==> src/rtl/muldiv_sequencer.sv <==
// rtl/muldiv_sequencer.sv - iterative 32x32 multiply/divide sequencer with HI/LO
// Shift-add multiply and restoring divide on magnitudes, sign fix-up in FIX.
module muldiv_sequencer (
  input  logic        Clk,
  input  logic        Rst,
  input  logic        Start,
  input  logic [2:0]  Op,
  input  logic [31:0] A,
  input  logic [31:0] B,
  input  logic        Flush,
  output logic        Busy,
  output logic        Done,
  output logic        DivByZero,
  output logic [31:0] HI,
  output logic [31:0] LO
);

  localparam logic [2:0] OP_MULT  = 3'b000;
  localparam logic [2:0] OP_MULTU = 3'b001;
  localparam logic [2:0] OP_DIV   = 3'b010;
  localparam logic [2:0] OP_DIVU  = 3'b011;
  localparam logic [2:0] OP_MADD  = 3'b100;
  localparam logic [2:0] OP_MSUB  = 3'b101;
  localparam logic [2:0] OP_MTHI  = 3'b110;
  localparam logic [2:0] OP_MTLO  = 3'b111;

  typedef enum logic [2:0] {IDLE, MUL, DIV, FIX, DONE} state_t;

  state_t      state;
  logic [4:0]  cnt;
  logic [2:0]  op_q;
  logic [31:0] mcand;   // multiplicand or divisor magnitude
  logic [63:0] prod;    // {acc/rem, multiplier/quotient}
  logic        neg_p;
  logic        neg_r;

  logic        is_signed;
  logic        a_neg;
  logic        b_neg;
  logic [31:0] a_mag;
  logic [31:0] b_mag;
  logic [32:0] mul_sum;
  logic [32:0] div_shift;
  logic        div_ge;
  logic [31:0] div_sub;
  logic [63:0] pfix;

  always_comb begin
    is_signed = (Op != OP_MULTU) && (Op != OP_DIVU);
    a_neg     = is_signed && A[31];
    b_neg     = is_signed && B[31];
    a_mag     = a_neg ? (32'd0 - A) : A;
    b_mag     = b_neg ? (32'd0 - B) : B;
    mul_sum   = {1'b0, prod[63:32]} + (prod[0] ? {1'b0, mcand} : 33'd0);
    div_shift = {prod[63:32], prod[31]};
    div_ge    = div_shift >= {1'b0, mcand};
    div_sub   = div_shift[31:0] - mcand;
    pfix      = neg_p ? (64'd0 - prod) : prod;
  end

  always_ff @(posedge Clk or posedge Rst) begin
    if (Rst) begin
      state     <= IDLE;
      cnt       <= 5'd0;
      op_q      <= 3'd0;
      mcand     <= 32'd0;
      prod      <= 64'd0;
      neg_p     <= 1'b0;
      neg_r     <= 1'b0;
      Busy      <= 1'b0;
      Done      <= 1'b0;
      DivByZero <= 1'b0;
      HI        <= 32'd0;
      LO        <= 32'd0;
    end else if (Flush) begin
      state     <= IDLE;
      cnt       <= 5'd0;
      Busy      <= 1'b0;
      Done      <= 1'b0;
      DivByZero <= 1'b0;
    end else begin
      case (state)
        IDLE, DONE: begin
          state     <= IDLE;
          Done      <= 1'b0;
          DivByZero <= 1'b0;
          if (Start) begin
            op_q  <= Op;
            cnt   <= 5'd0;
            neg_p <= a_neg ^ b_neg;
            neg_r <= a_neg;
            case (Op)
              OP_MTHI: HI <= A;
              OP_MTLO: LO <= A;
              OP_DIV, OP_DIVU: begin
                if (B == 32'd0) begin
                  state     <= DONE;
                  Done      <= 1'b1;
                  DivByZero <= 1'b1;
                end else begin
                  state <= DIV;
                  Busy  <= 1'b1;
                  mcand <= b_mag;
                  prod  <= {32'd0, a_mag};
                end
              end
              default: begin
                state <= MUL;
                Busy  <= 1'b1;
                mcand <= a_mag;
                prod  <= {32'd0, b_mag};
              end
            endcase
          end
        end
        MUL: begin
          prod <= {mul_sum, prod[31:1]};
          cnt  <= cnt + 5'd1;
          if (cnt == 5'd31) state <= FIX;
        end
        DIV: begin
          prod <= div_ge ? {div_sub, prod[30:0], 1'b1}
                         : {div_shift[31:0], prod[30:0], 1'b0};
          cnt  <= cnt + 5'd1;
          if (cnt == 5'd31) state <= FIX;
        end
        FIX: begin
          case (op_q)
            OP_DIV, OP_DIVU: begin
              LO <= neg_p ? (32'd0 - prod[31:0]) : prod[31:0];
              HI <= neg_r ? (32'd0 - prod[63:32]) : prod[63:32];
            end
            OP_MADD: {HI, LO} <= {HI, LO} + pfix;
            OP_MSUB: {HI, LO} <= {HI, LO} - pfix;
            default: {HI, LO} <= pfix;
          endcase
          state <= DONE;
          Busy  <= 1'b0;
          Done  <= 1'b1;
        end
        default: begin
          state <= IDLE;
          Busy  <= 1'b0;
        end
      endcase
    end
  end

endmodule

==> config.mk <==
export PLATFORM = asap7
export DESIGN_NAME = muldiv_sequencer
export DESIGN_NICKNAME = d
export VERILOG_FILES = /design/src/rtl/muldiv_sequencer.sv
export SDC_FILE = /design/constraint.sdc
export NUM_CORES = 1
export LEC_CHECK = 0
export ABC_AREA = 1
export BUFFER_PORTS_ARGS = -buffer_cell BUFx2_ASAP7_75t_R
export CORE_AREA = 1 1 39.2 24.2
export CORNER = TC
export DETAILED_ROUTE_END_ITERATION = 12
export DIE_AREA = 0 0 40.2 25.2
export PLACE_DENSITY_LB_ADDON = 0.15
export SKIP_LAST_GASP = 1
export SLEW_MARGIN = 20
export SYNTH_ARGS = -nofsm -noshare
export SYNTH_HDL_FRONTEND = slang
export SYNTH_SLANG_ARGS = --single-unit
==> constraint.sdc <==
# times in ps, capacitances in fF
create_clock -name Clk -period 860 [get_ports Clk]
set_input_delay 86 -clock Clk [delete_from_list [all_inputs] [get_ports Clk]]
set_output_delay 86 -clock Clk [all_outputs]
set_load 2 [all_outputs]
# [Word level (Yosys, flattened, before mapping)]
# Index checks and enable logic that the tools add are counted.
[totals] register_bits=176 output_inout_bits=67
[op_classes] addsub=10 order_cmp=1 eq_ne=26 mux=42 bitwise=3 n_reduce_logical=22
[op_table] cell="$mux W32" n=10
[op_table] cell="$mux W64" n=4
[op_table] cell="$pmux W32 S2" n=3
[op_table] cell="$pmux W32 S3" n=2
[op_table] cell="$pmux W64 S3" n=1
[op_table] cell="$pmux W64 S2" n=1
[op_table] cell="$sub A1 B32 Y32 const A" n=4
[op_table] cell="$add A64 B64 Y64" n=1
[op_table] cell="$sub A1 B64 Y64 const A" n=1
[op_table] cell="$sub A64 B64 Y64" n=1
[op_table] cell="$add A32 B32 Y33" n=1
[op_table] cell="$ge A33 B32 Y1" n=1
[op_table] cell="$logic_not A32 Y1" n=1
[op_table] cell="$sub A32 B32 Y32" n=1
[op_table] cell="$eq A3 B2 Y1 const B" n=6
[op_table] cell="$eq A3 B3 Y1 const B" n=5
[op_table] cell="$mux W3" n=4
[op_table] cell="$reduce_and A4 Y1" n=3
[op_table] cell="$mux W5" n=2
[op_table] cell="$pmux W5 S2" n=1
[op_table] cell="$reduce_and A5 Y1" n=2
[op_table] cell="$reduce_or A2 Y1" n=5
[op_table] cell="$mux W1" n=9
[op_table] cell="$ne A3 B3 Y1 const B" n=3
[op_table] cell="other kinds (19)" n=32

# [Logic depth before layout (Yosys ltp)]
# Gate-level depths: netlist (run 1).
[logic_depth] depth_word=8 ltp_mapped=26 depth_no_buf=22

# [Least setup slack after synthesis (run 1)]
# OpenSTA, ideal clock, no wires.
[synth_timing] path_kind="flip-flop to flip-flop" start="register prod[0]" end="register prod[62]" t_arrival_ps=642.2 slack_ps=195.5 path_stages_with_launch=27 n_path_buf=5 period_less_slack_ps=664.5 cell_sequence="DFFASRHQNx1 -> BUFx6f -> INVx1 -> BUFx2 -> BUFx2 -> BUFx2 -> BUFx2 -> AND3x1 -> FAx1 -> INVx1 -> FAx1 -> INVx1 -> NAND3x1 -> AND3x1 -> NOR2x1 -> AND3x1 -> NOR2x1 -> OAI21x1 -> AOI21x1 -> INVx1 -> AO21x1 -> AOI21x1 -> OAI21x1 -> AOI21x1 -> XOR2x2 -> NAND2x1 -> AOI21x1"
[synth_between] elab_chain_len=3
[synth_rtl] element="start, declared" line="33" source="logic [63:0] prod;"
[synth_rtl] element="start signal, assigned" line="104" source="prod <= {32'd0, a_mag};"
[synth_rtl] element="start signal, assigned" line="111" source="prod <= {32'd0, b_mag};"
[synth_rtl] element="start signal, assigned" line="117" source="prod <= {mul_sum, prod[31:1]};"
[synth_rtl] element="$mux W32" line="54" source="mul_sum = {1'b0, prod[63:32]} + (prod[0] ? {1'b0, mcand} : 33'd0);"
[synth_rtl] element="$add A32 B32 Y33" line="54"
[synth_rtl] element="$pmux W64 S3" line="82" source="case (state)"
# Every way passes these cells.
# A chain may end at the register's enable or synchronous reset.

# [Worst setup path after layout (run 1)]
[layout_timing] start="register prod[1]" end="register HI[23]"
[layout_between] elab_chain_len=5 elab_cells_between_ends=6 classes_between="3 x add/sub; 3 x mux"
[layout_rtl] element="$sub A1 B64 Y64" line="58" source="pfix = neg_p ? (64'd0 - prod) : prod;"
[layout_rtl] element="$mux W64 (*)" line="58"
[layout_rtl] element="$sub A64 B64 Y64 / $add A64 B64 Y64 (equally long branches)" line="134, 133"
[layout_rtl] element="$pmux W32 S3 (*)" line="128" source="case (op_q)"
[layout_rtl] element="$pmux W32 S2 (*)" line="82"
[layout_rtl] element="end signal, assigned" line="131" source="HI <= neg_r ? (32'd0 - prod[63:32]) : prod[63:32];"
[layout_rtl] element="end signal, assigned" line="134" source="OP_MSUB: {HI, LO} <= {HI, LO} - pfix;"
[layout_rtl] element="end signal, assigned" line="135" source="default: {HI, LO} <= pfix;"
[layout_rtl] element="end, declared" line="14" source="output logic [31:0] HI,"
# Mark *: on every way between the ends. The rest lies on a longest branch, timed or not.

==> reports/results.ini, run 1 <==
[placement]
numPortBuffers=137
dp_hpwl_um=14510
place_congestion=0.7115

[synth]
yosysUniqueCellTypes=42
synthFlopType=DFFASRHQNx1
postSynthCellCount=4953
ys_seq_area_share_pct=12.81
async_reset_ff_share_pct=100.0
syn_area_per_cell_um2=0.1052
yosys_warnings=1
netlist_area_um2=520.9
ys_seq_elements=176

[sta]
max_freq_mhz=1347
fin_tns_setup_ps=0
finalHoldViolations=0
slew_headroom_pct=17.11
slew_viol_final=0
finalSetupViolCount=0
clock_skew_ps=15.78
worst_pin_slew_ps=265.2
min_period_ps=742.4
rsz0062_at_grt=no
post-route-period-util_pct=86.32

[route]
ant_nets=0
drtIter0Drc=823
vias=46540
dr.pass1.iters=4
routedWlPerCell_um=3.244
routed_wl_um=17380
vias_per_cell=8.686
drcViolationCount=0

[cts]
holdBufCountCts=0
clock_sinks=176
cts_max_level=4
clk_pin_slew_ps=20
worstSkewPairLatency_ps=95
cts_buffers=17
ctsRootBufferMaster=BUFx8
postCtsSetupBuffers=0
cts_tree=built
cts_buffer_depth=2
cts-resized-gates=0

[global_route]
grt_usage_pct=20.03
grt_max_degree=103
first_global_vias=38497
grt-ovfl-total=0
grt_pass1_wl_um=24370

[layout]
multi_input_area_um2=410.2
postLayoutCoreUtil_pct=62.14
area_growth_pct=4.377
final_nets=5209
drive_above_1_share_pct=19.79
regArea_um2=66.72
diodes=0
fill_cells=5211

[critical_path]
cp_cell_sequence=NAND2x2, NOR2x2, NAND2x1, NOR2x1, AOI21x1, INVx1, AOI21x1, OAI21x1, NAND2x1, NAND2x1, NOR2x1, NAND2x1, NOR2x1, OAI21x1, NAND2x1, AOI21x1, AND2x2, OAI21x1, OAI21x1, AOI21x1
max_stage_delay_ps=84
crit_arrival_ps=807
critPathKind=reg2reg
cp-start-kind=flop
crit_family=simple AND/OR/NAND/NOR gates
path_buf_inv=1
critPathCaptureType=flop
worst_path_max_delay_cell=DFFASRHQNx1
crit_top_cell=NAND2x1
crit_fanout=11
crit_required_ps=925

[floorplan]
dieWidth_um=40.20
ios=138
core_area_um2=874.9
rows=85
die_area_mm2=0.001013
start_util_pct=59.54
die_h_um=25.20

[job]
max_cap_viol_count=0

[worst_hold_path]
hold_path.class=in2async

[outcome]
outcome=finished, final reports clean

-- final timing paths --
kind                          from  endpoint  slack [ps]  depth (start not counted)
max                        prod[1]    HI[23]         118                         20
min                            Rst    cnt[3]           9                          2
max reg2reg                prod[1]    HI[23]         118                         20
min reg2reg                 cnt[0]    cnt[0]          65                          1
max in group asynchronous      Rst    HI[29]         669                          3
min in group Clk             Op[0]   op_q[0]          16                          2
-- logic make-up after synthesis --
family / count (synthesis) / share of synthesized area [%]
fa+ha+maj: 29 / 0.8145
buf+inv: 869 / 8.441
other cells: 1 / 0.008397
xor+xnor: 234 / 7.204
compound gates: 1713 / 36.47
simple gates: 1931 / 34.26
flops: 176 / 12.81
-- per-stage QoR --
step	setup WS (ps)	cells	instance area (um2)	hold WS, ps
after floorplan	195.5	5128	528.6	61.09
after global placement	155.9	5325	534.0	63.87
after CTS	130.1	5357	543.3	5.040
after detailed placement	141.9	5325	534.0	64.71
after global routing	101.4	5358	543.7	7.984
final	117.6	5358	543.7	9.086
-- synthesized netlist by cell type, types with 8 or more instances --
cell type    instances  share of area (%)
XNOR2x2             52                1.6
AND4x1              11               0.22
OA22x2              20               0.56
OAI22x1              8               0.22
INVx1              676                5.7
AOI22x1             29               0.81
INVx2                9               0.10
BUFx2              172                2.4
AO21x1             351                5.9
AO221x1             16               0.45
AND2x2             284                4.8
DFFASRHQNx1        176                 13
NOR2x1             691                 12
OA21x2             186                3.6
NOR3x1              48                1.5
NAND2x1            637                 11
NAND3x1             52                1.6
NAND2x2             13               0.36
NOR2x2              16               0.45
AO22x1              10               0.25
MAJx2               23               0.58
AOI21x1            516                 12
OR2x2               15               0.25
OAI21x1            514                 12
OA211x2              9               0.20
AND3x1              90                1.5
AO32x1              43               0.96
XOR2x2             182                5.6
OR3x1               62                1.0
-- metal layers --
metal  wire, um  vias to the layer above  track usage [%]
M1            -                    16414                -
M2         5754                    25105            46.90
M3         7460                     4561            35.76
M4         3691                      408            12.50
M5          350                       50            2.917
M6          121                        2            1.023
M7            0                        -                0
-- sequential cells by signal, summed over array words and instances, names as in the netlist --
| register | count |
|---|---|
| state | 3 |
| neg_r | 1 |
| neg_p | 1 |
| DivByZero | 1 |
| mcand | 32 |
| cnt | 5 |
| Done | 1 |
| Busy | 1 |
| HI | 32 |
| prod | 64 |
| LO | 32 |
| op_q | 3 |
-- final cells by class --
class | instances | area share [%]
clock inverters | 15 | 0.7294
well taps | 213 | 1.142
clock buffers | 17 | 0.9761
tie cells | 176 | 1.416
multi-input cells | 3907 | 75.44
repair buffers | 167 | 2.448
flip-flops and latches | 176 | 12.27
inverters | 687 | 5.577
-- layout by cell type (no fill, tap or decap), drive strengths merged, types with 176 or more instances in the layout --
master	netlist	layout
OAI21	514	514
NOR2	707	707
BUF	182	184
TIEHI	1	176
OA21	186	186
INV	687	693
DFFASRHQN	176	176
AOI21	516	516
AND2	287	287
NAND2	650	650
AO21	351	351
XOR2	182	182
Power of run 1 is not shown: default switching activity piles up to over one toggle a cycle in this logic, so the estimate is an artifact.
==> inputs of run 2 (changes only) <==
ABC_AREA = 0   (was 1)
CAP_MARGIN = 20   (was unset)
CORE_AREA = 2 2 38.7 24.3   (was 1 1 39.2 24.2)
DIE_AREA = 0 0 40.7 26.3   (was 0 0 40.2 25.2)
==> run 2 against run 1 <==
  * Sequential share of layout area rose by 1.2 points
  * Area after synthesis fell by 7.8%
  * Clock-buffer cell count rose by 2
  * Non-clock buffer count rose by 32
  * Global-route usage fell by 2.9 points
  * Wire length fell by 6.9%
  * Final area fell by 8.7%
  * Flip-flop and latch count did not move
  * Utilization fell by 0.92 points
==> reports/results.ini, run 2 <==
[sta]
slew_viol_final=0
min_period_ps=774.0
fin_worst_hold_slack_ps=12.53
clock_skew_ps=12.64
worst_pin_slew_ps=309.7
rsz0062_at_grt=no
fin_tns_setup_ps=0
finalSetupViolCount=0
post-route-period-util_pct=90.00
slew_headroom_pct=3.221
max_freq_mhz=1292
finalHoldViolations=0

[cts]
cts-resized-gates=0
worstSkewPairLatency_ps=90
ctsRootBufferMaster=BUFx8
clock_sinks=176
cts_buffer_depth=2
cts_max_level=4
holdBufCountCts=0
clk_pin_slew_ps=15
postCtsSetupBuffers=0
cts_tree=built
cts_buffers=17

[synth]
yosys_warnings=1
synthAdderAreaFrac_pct=3.833
synthFlopType=DFFASRHQNx1
synth_area_leaders=DFFASRHQNx1 14%, XNOR2x2 12%, AO21x1 7.0%
syn_area_per_cell_um2=0.1175
yosys.cell_count.top_type=AO21x1
ys_seq_area_share_pct=13.89
yosysUniqueCellTypes=47
synth_comb_area_leader=compound AO/OA/AOI/OAI gates
synth_top_cell_area_share_pct=13.89
synth_commonest_cells=383 x AO21x1, 350 x XNOR2x2, 308 x AND2x2
synthSimpleGateAreaFrac_pct=29.42
synth-xor-area-share_pct=13.66
netlist_area_um2=480.4
ys_seq_elements=176
postSynthCellCount=4089
synth_compound_area_share_pct=32.53
synth_area_leader_cell=DFFASRHQNx1
async_reset_ff_share_pct=100.0

[floorplan]
rows=82
ios=138
dieWidth_um=40.70
die_area_mm2=0.001070
start_util_pct=59.27
core_area_um2=810.6
die_h_um=26.30

[power]
max-vdd-ir-drop_mv=4.036
power.static_leakage_nw=375.8
p_per_area_mw_per_mm2=9334

[route]
routed_wl_um=16170
wl_m3_um=6911
m2Wirelength_um=5232
vias=43766
wl_m4_um=3513
drtIter0Drc=1323
vias_per_cell=9.956
dr.pass1.iters=8
ant_nets=0
drcViolationCount=0
routedWlPerCell_um=3.679

[layout]
fill_cells=4697
fin_cells=4396
fin_area_um2=496.3
area_growth_pct=3.302
drive_above_1_share_pct=41.91
top_register=prod
regArea_um2=66.72
multi_input_area_um2=381.7
postLayoutCoreUtil_pct=61.23
final_common_cell=AO21x1
final_nets=4254
diodes=0
largest_register_ffs=64
final_cell_mix=383 x AO21x1, 350 x XNOR2x2, 308 x AND2x2

[critical_path]
crit_family=simple AND/OR/NAND/NOR gates
cp-start-kind=flop
critPathCaptureType=flop
max_stage_delay_ps=88
crit_arrival_ps=841
cp_cell_sequence=AND4x1, AND3x1, AND5x2, NOR3x1, OR4x1, OR4x1, OR3x1, OR5x1, OR3x1, OA22x2, AO21x1, AO221x1, XNOR2x1, AO221x1
crit_fanout=13
path_buf_inv=0
worst_path_max_delay_cell=AND3x1
crit_required_ps=927
critPathKind=reg2reg

[global_route]
grt_pass1_wl_um=22610
grt-ovfl-total=0
grt_usage_pct=17.17
first_global_vias=34897
grt_max_degree=97

[placement]
numPortBuffers=137
placed_cells=4361
place_congestion=0.6965
place_area_um2=487.1
dp_hpwl_um=12790

[worst_hold_path]
hold_path.class=in2async

[job]
max_cap_viol_count=0

[outcome]
outcome=finished, final reports clean

run 2: cell types whose count changed after synthesis, moves of 108 or more:
cell     change
NOR2x1     -571
INVx1      -465
OAI21x1    -431
NAND2x1    -402
AOI21x1    -400
XNOR2x2    +298
OR2x2      +136
AND4x1     +133
OR3x1      +131
XOR2x2     -125
OA211x2    +121
AND3x1     +113
MAJx2      +108
run 2: power by group:
group,switching (mW),leakage (nW),internal [mW]
Clock,0.131,10.7,0.150
Combinational,1.94,334,1.83
Sequential,0.234,31.3,0.347
Total,2.31,376,2.32
run 2: cell families (layout without fill, tap and decap cells):
| kind of cell | Yosys count | after routing |
|---|---|---|
| flops | 176 | 176 |
| fa+ha+maj | 137 | 137 |
| buf+inv | 516 | 442 |
| other cells | 1 | 176 |
| simple gates | 1520 | 1520 |
| xor+xnor | 409 | 409 |
| compound gates | 1330 | 1330 |
run 2: path summary, 6_finish.rpt:
kind                           start         to  slack [ps]  cells after the start
setup / recovery             prod[2]     HI[31]          86                     14
hold / removal                   Rst   prod[58]          13                      2
setup reg to reg             prod[2]     HI[31]          86                     14
hold reg to reg            DivByZero  DivByZero          58                      1
max in group asynchronous        Rst     LO[31]         675                      4
min in group Clk               Op[0]    op_q[0]          25                      2
run 2: cell type report:
type,instances,share of cell area [%]
Tie cell,176,1.551
Inverter,211,1.871
Multi-Input combinational cell,3396,76.91
Tap cell,206,1.210
Sequential cell,176,13.44
Timing Repair Buffer,199,3.375
Clock inverter,13,0.5024
Clock buffer,19,1.140
run 2: metal layers:
| layer | track usage [%] | vias up |
|---|---|---|
| M4 | 9.904 | 479 |
| M6 | 0.3611 | 2 |
| M5 | 3.214 | 37 |
| M2 | 40.82 | 23560 |
| M1 | - | 14843 |
| M3 | 30.37 | 4845 |
| M7 | 0 | - |
run 2: metrics by stage:
stage	worst slack, ps	total power [mW]
2_1_floorplan	2.091	3.803
4_1_cts	101.9	4.546
5_1_grt	78.80	4.739
3_5_place_dp	108.5	4.259
6_report	85.98	4.633
3_3_place_gp	113.6	4.251
Power figures use the tool's default switching activity.
==> inputs of run 3 (changes only) <==
clock period = 940 ps   (was 860 ps; I/O delays follow)
==> run 3 against run 2 <==
  * Clock power decreased by 9.3%
  * Final area is 0.35% lower
  * Wire length rose by 0.48%
  * Setup slack better by 34 ps
  * Via count down 0.27%
  * Non-clock buffer count decreased by 21
  * Clock skew grew 2.5 ps
  * Critical path type unchanged
==> reports/results.ini, run 3 (synthesis gave the netlist of run 2 again) <==
[route]
drtIter0Drc=1395
dr.pass1.iters=4
wl_m3_um=6863
ant_nets=0
vias_per_cell=9.977
drcViolationCount=0
vias=43650
wl_m4_um=3513
routedWlPerCell_um=3.714
routed_wl_um=16250
m2Wirelength_um=5263

[power]
power_mw=4.244
power.internal_mw=2.128
seqPwrFrac_pct=13.0
p_sw_share_pct=49.85
comb_power_share_pct=80.9
p_per_area_mw_per_mm2=8580
power.static_leakage_nw=373.1
switching_power_mw=2.115
pwr-share-clk_pct=6.0
max-vdd-ir-drop_mv=3.615

[floorplan]
rows=82
start_util_pct=59.27
die_h_um=26.30
die_area_mm2=0.001070
core_area_um2=810.6
ios=138
dieWidth_um=40.70

[cts]
worstSkewPairLatency_ps=93
ctsRootBufferMaster=BUFx8
holdBufCountCts=0
cts_tree=built
cts-resized-gates=0
cts_buffers=17
cts_buffer_depth=2
clock_sinks=176
cts_max_level=4
postCtsSetupBuffers=0
clk_pin_slew_ps=16

[critical_path]
crit_path_end=HI[19]
reg2reg_slack_ps=120
cp-start-kind=flop
crit_fanout=17
crit_required_ps=1007
r2r_cells=14
regToRegStartpoint=prod[10]
crit_start=prod[10]
critPathCaptureType=flop
r2r_end=HI[19]
crit_arrival_ps=887
critPathKind=reg2reg

[layout]
final_common_cell=AO21x1
top_register=prod
fin_area_um2=494.6
final_cell_mix=383 x AO21x1, 350 x XNOR2x2, 308 x AND2x2
diodes=0
drive_above_1_share_pct=41.62
fill_cells=4676
final_nets=4233
area_growth_pct=2.944
largest_register_ffs=64

[placement]
dp_hpwl_um=12770
place_area_um2=484.8
place_congestion=0.6945
numPortBuffers=137
post-place-ws_ps=152.4

[sta]
slew_headroom_pct=16.85
fin_tns_setup_ps=0
fin_ws_ps=120.2
worst_pin_slew_ps=266.1
slew_viol_final=0
min_period_ps=819.8
finalHoldViolations=0
rsz0062_at_grt=no
max_freq_mhz=1220
finalSetupViolCount=0
post-route-period-util_pct=87.21
clock_skew_ps=15.13
fin_worst_hold_slack_ps=12.87

[worst_hold_path]
hold_path.class=in2async

[global_route]
grt-ovfl-total=0
first_global_vias=35229
grt_pass1_wl_um=22690
grt_usage_pct=17.23
grt_max_degree=161

[job]
max_cap_viol_count=0

[outcome]
outcome=finished, final reports clean

[run 3: cell count changes in the layout (fill, tap and decap cells not counted), sizes merged]
| cell | delta |
|---|---|
| BUF | -19 |
| CKINVDC | -2 |
[run 3: worst max-delay path: stages (launching register included)]
cell and delay (ps):
DFFASRHQNx1 115, AND4x1 97, AND5x1 113, AO31x2 65, XOR2x2 42, XNOR2x2 46, AND3x1 50, AND4x1 37
OA31x2 29, OR3x1 36, AO211x2 41, AO32x1 26, XNOR2x2 37, OA211x2 32, OAI22x1 16
[run 3: area by class of cell]
cell class	instances	area (um2)	share of cell area, %
clock buffers	21	5.934	1.200
well taps	206	6.007	1.215
tie cells	176	7.698	1.557
inverters	211	9.287	1.878
clock inverters	11	1.808	0.3655
multi-input cells	3396	381.7	77.17
flip-flops and latches	176	66.72	13.49
repair buffers	178	15.44	3.122
[run 3: power groups by stage]
stage | Sequential, mW | Combinational (mW) | Clock (mW)
CTS | 0.546 | 3.36 | 0.254
global route | 0.560 | 3.51 | 0.262
detailed placement | 0.551 | 3.35 | 0
floorplan | 0.390 | 3.09 | 0
global placement | 0.550 | 3.33 | 0
finish | 0.554 | 3.43 | 0.255
[run 3: through the flow]
stage / utilization (%) / std cells
after floorplan: - / 4264
after global placement: 59.81 / 4337
after detailed placement: 59.81 / 4337
after CTS: 60.76 / 4369
after global routing: 61.02 / 4375
final: 61.02 / 4375
[run 3: worst min path at each step]
stage           endpoint  slack, ps
4_1_cts         prod[60]         15
6_report        prod[60]         13
2_1_floorplan  DivByZero         55
3_3_place_gp   DivByZero         58
3_5_place_dp   DivByZero         59
5_1_grt         prod[60]         11
[run 3: routing by layer]
metal  track usage [%]  share of wire [%]
M2               39.90                 32
M3               30.36                 42
M4               10.83                 22
M5               3.908                3.6
M6                   0               0.15
M7                   0             0.0062
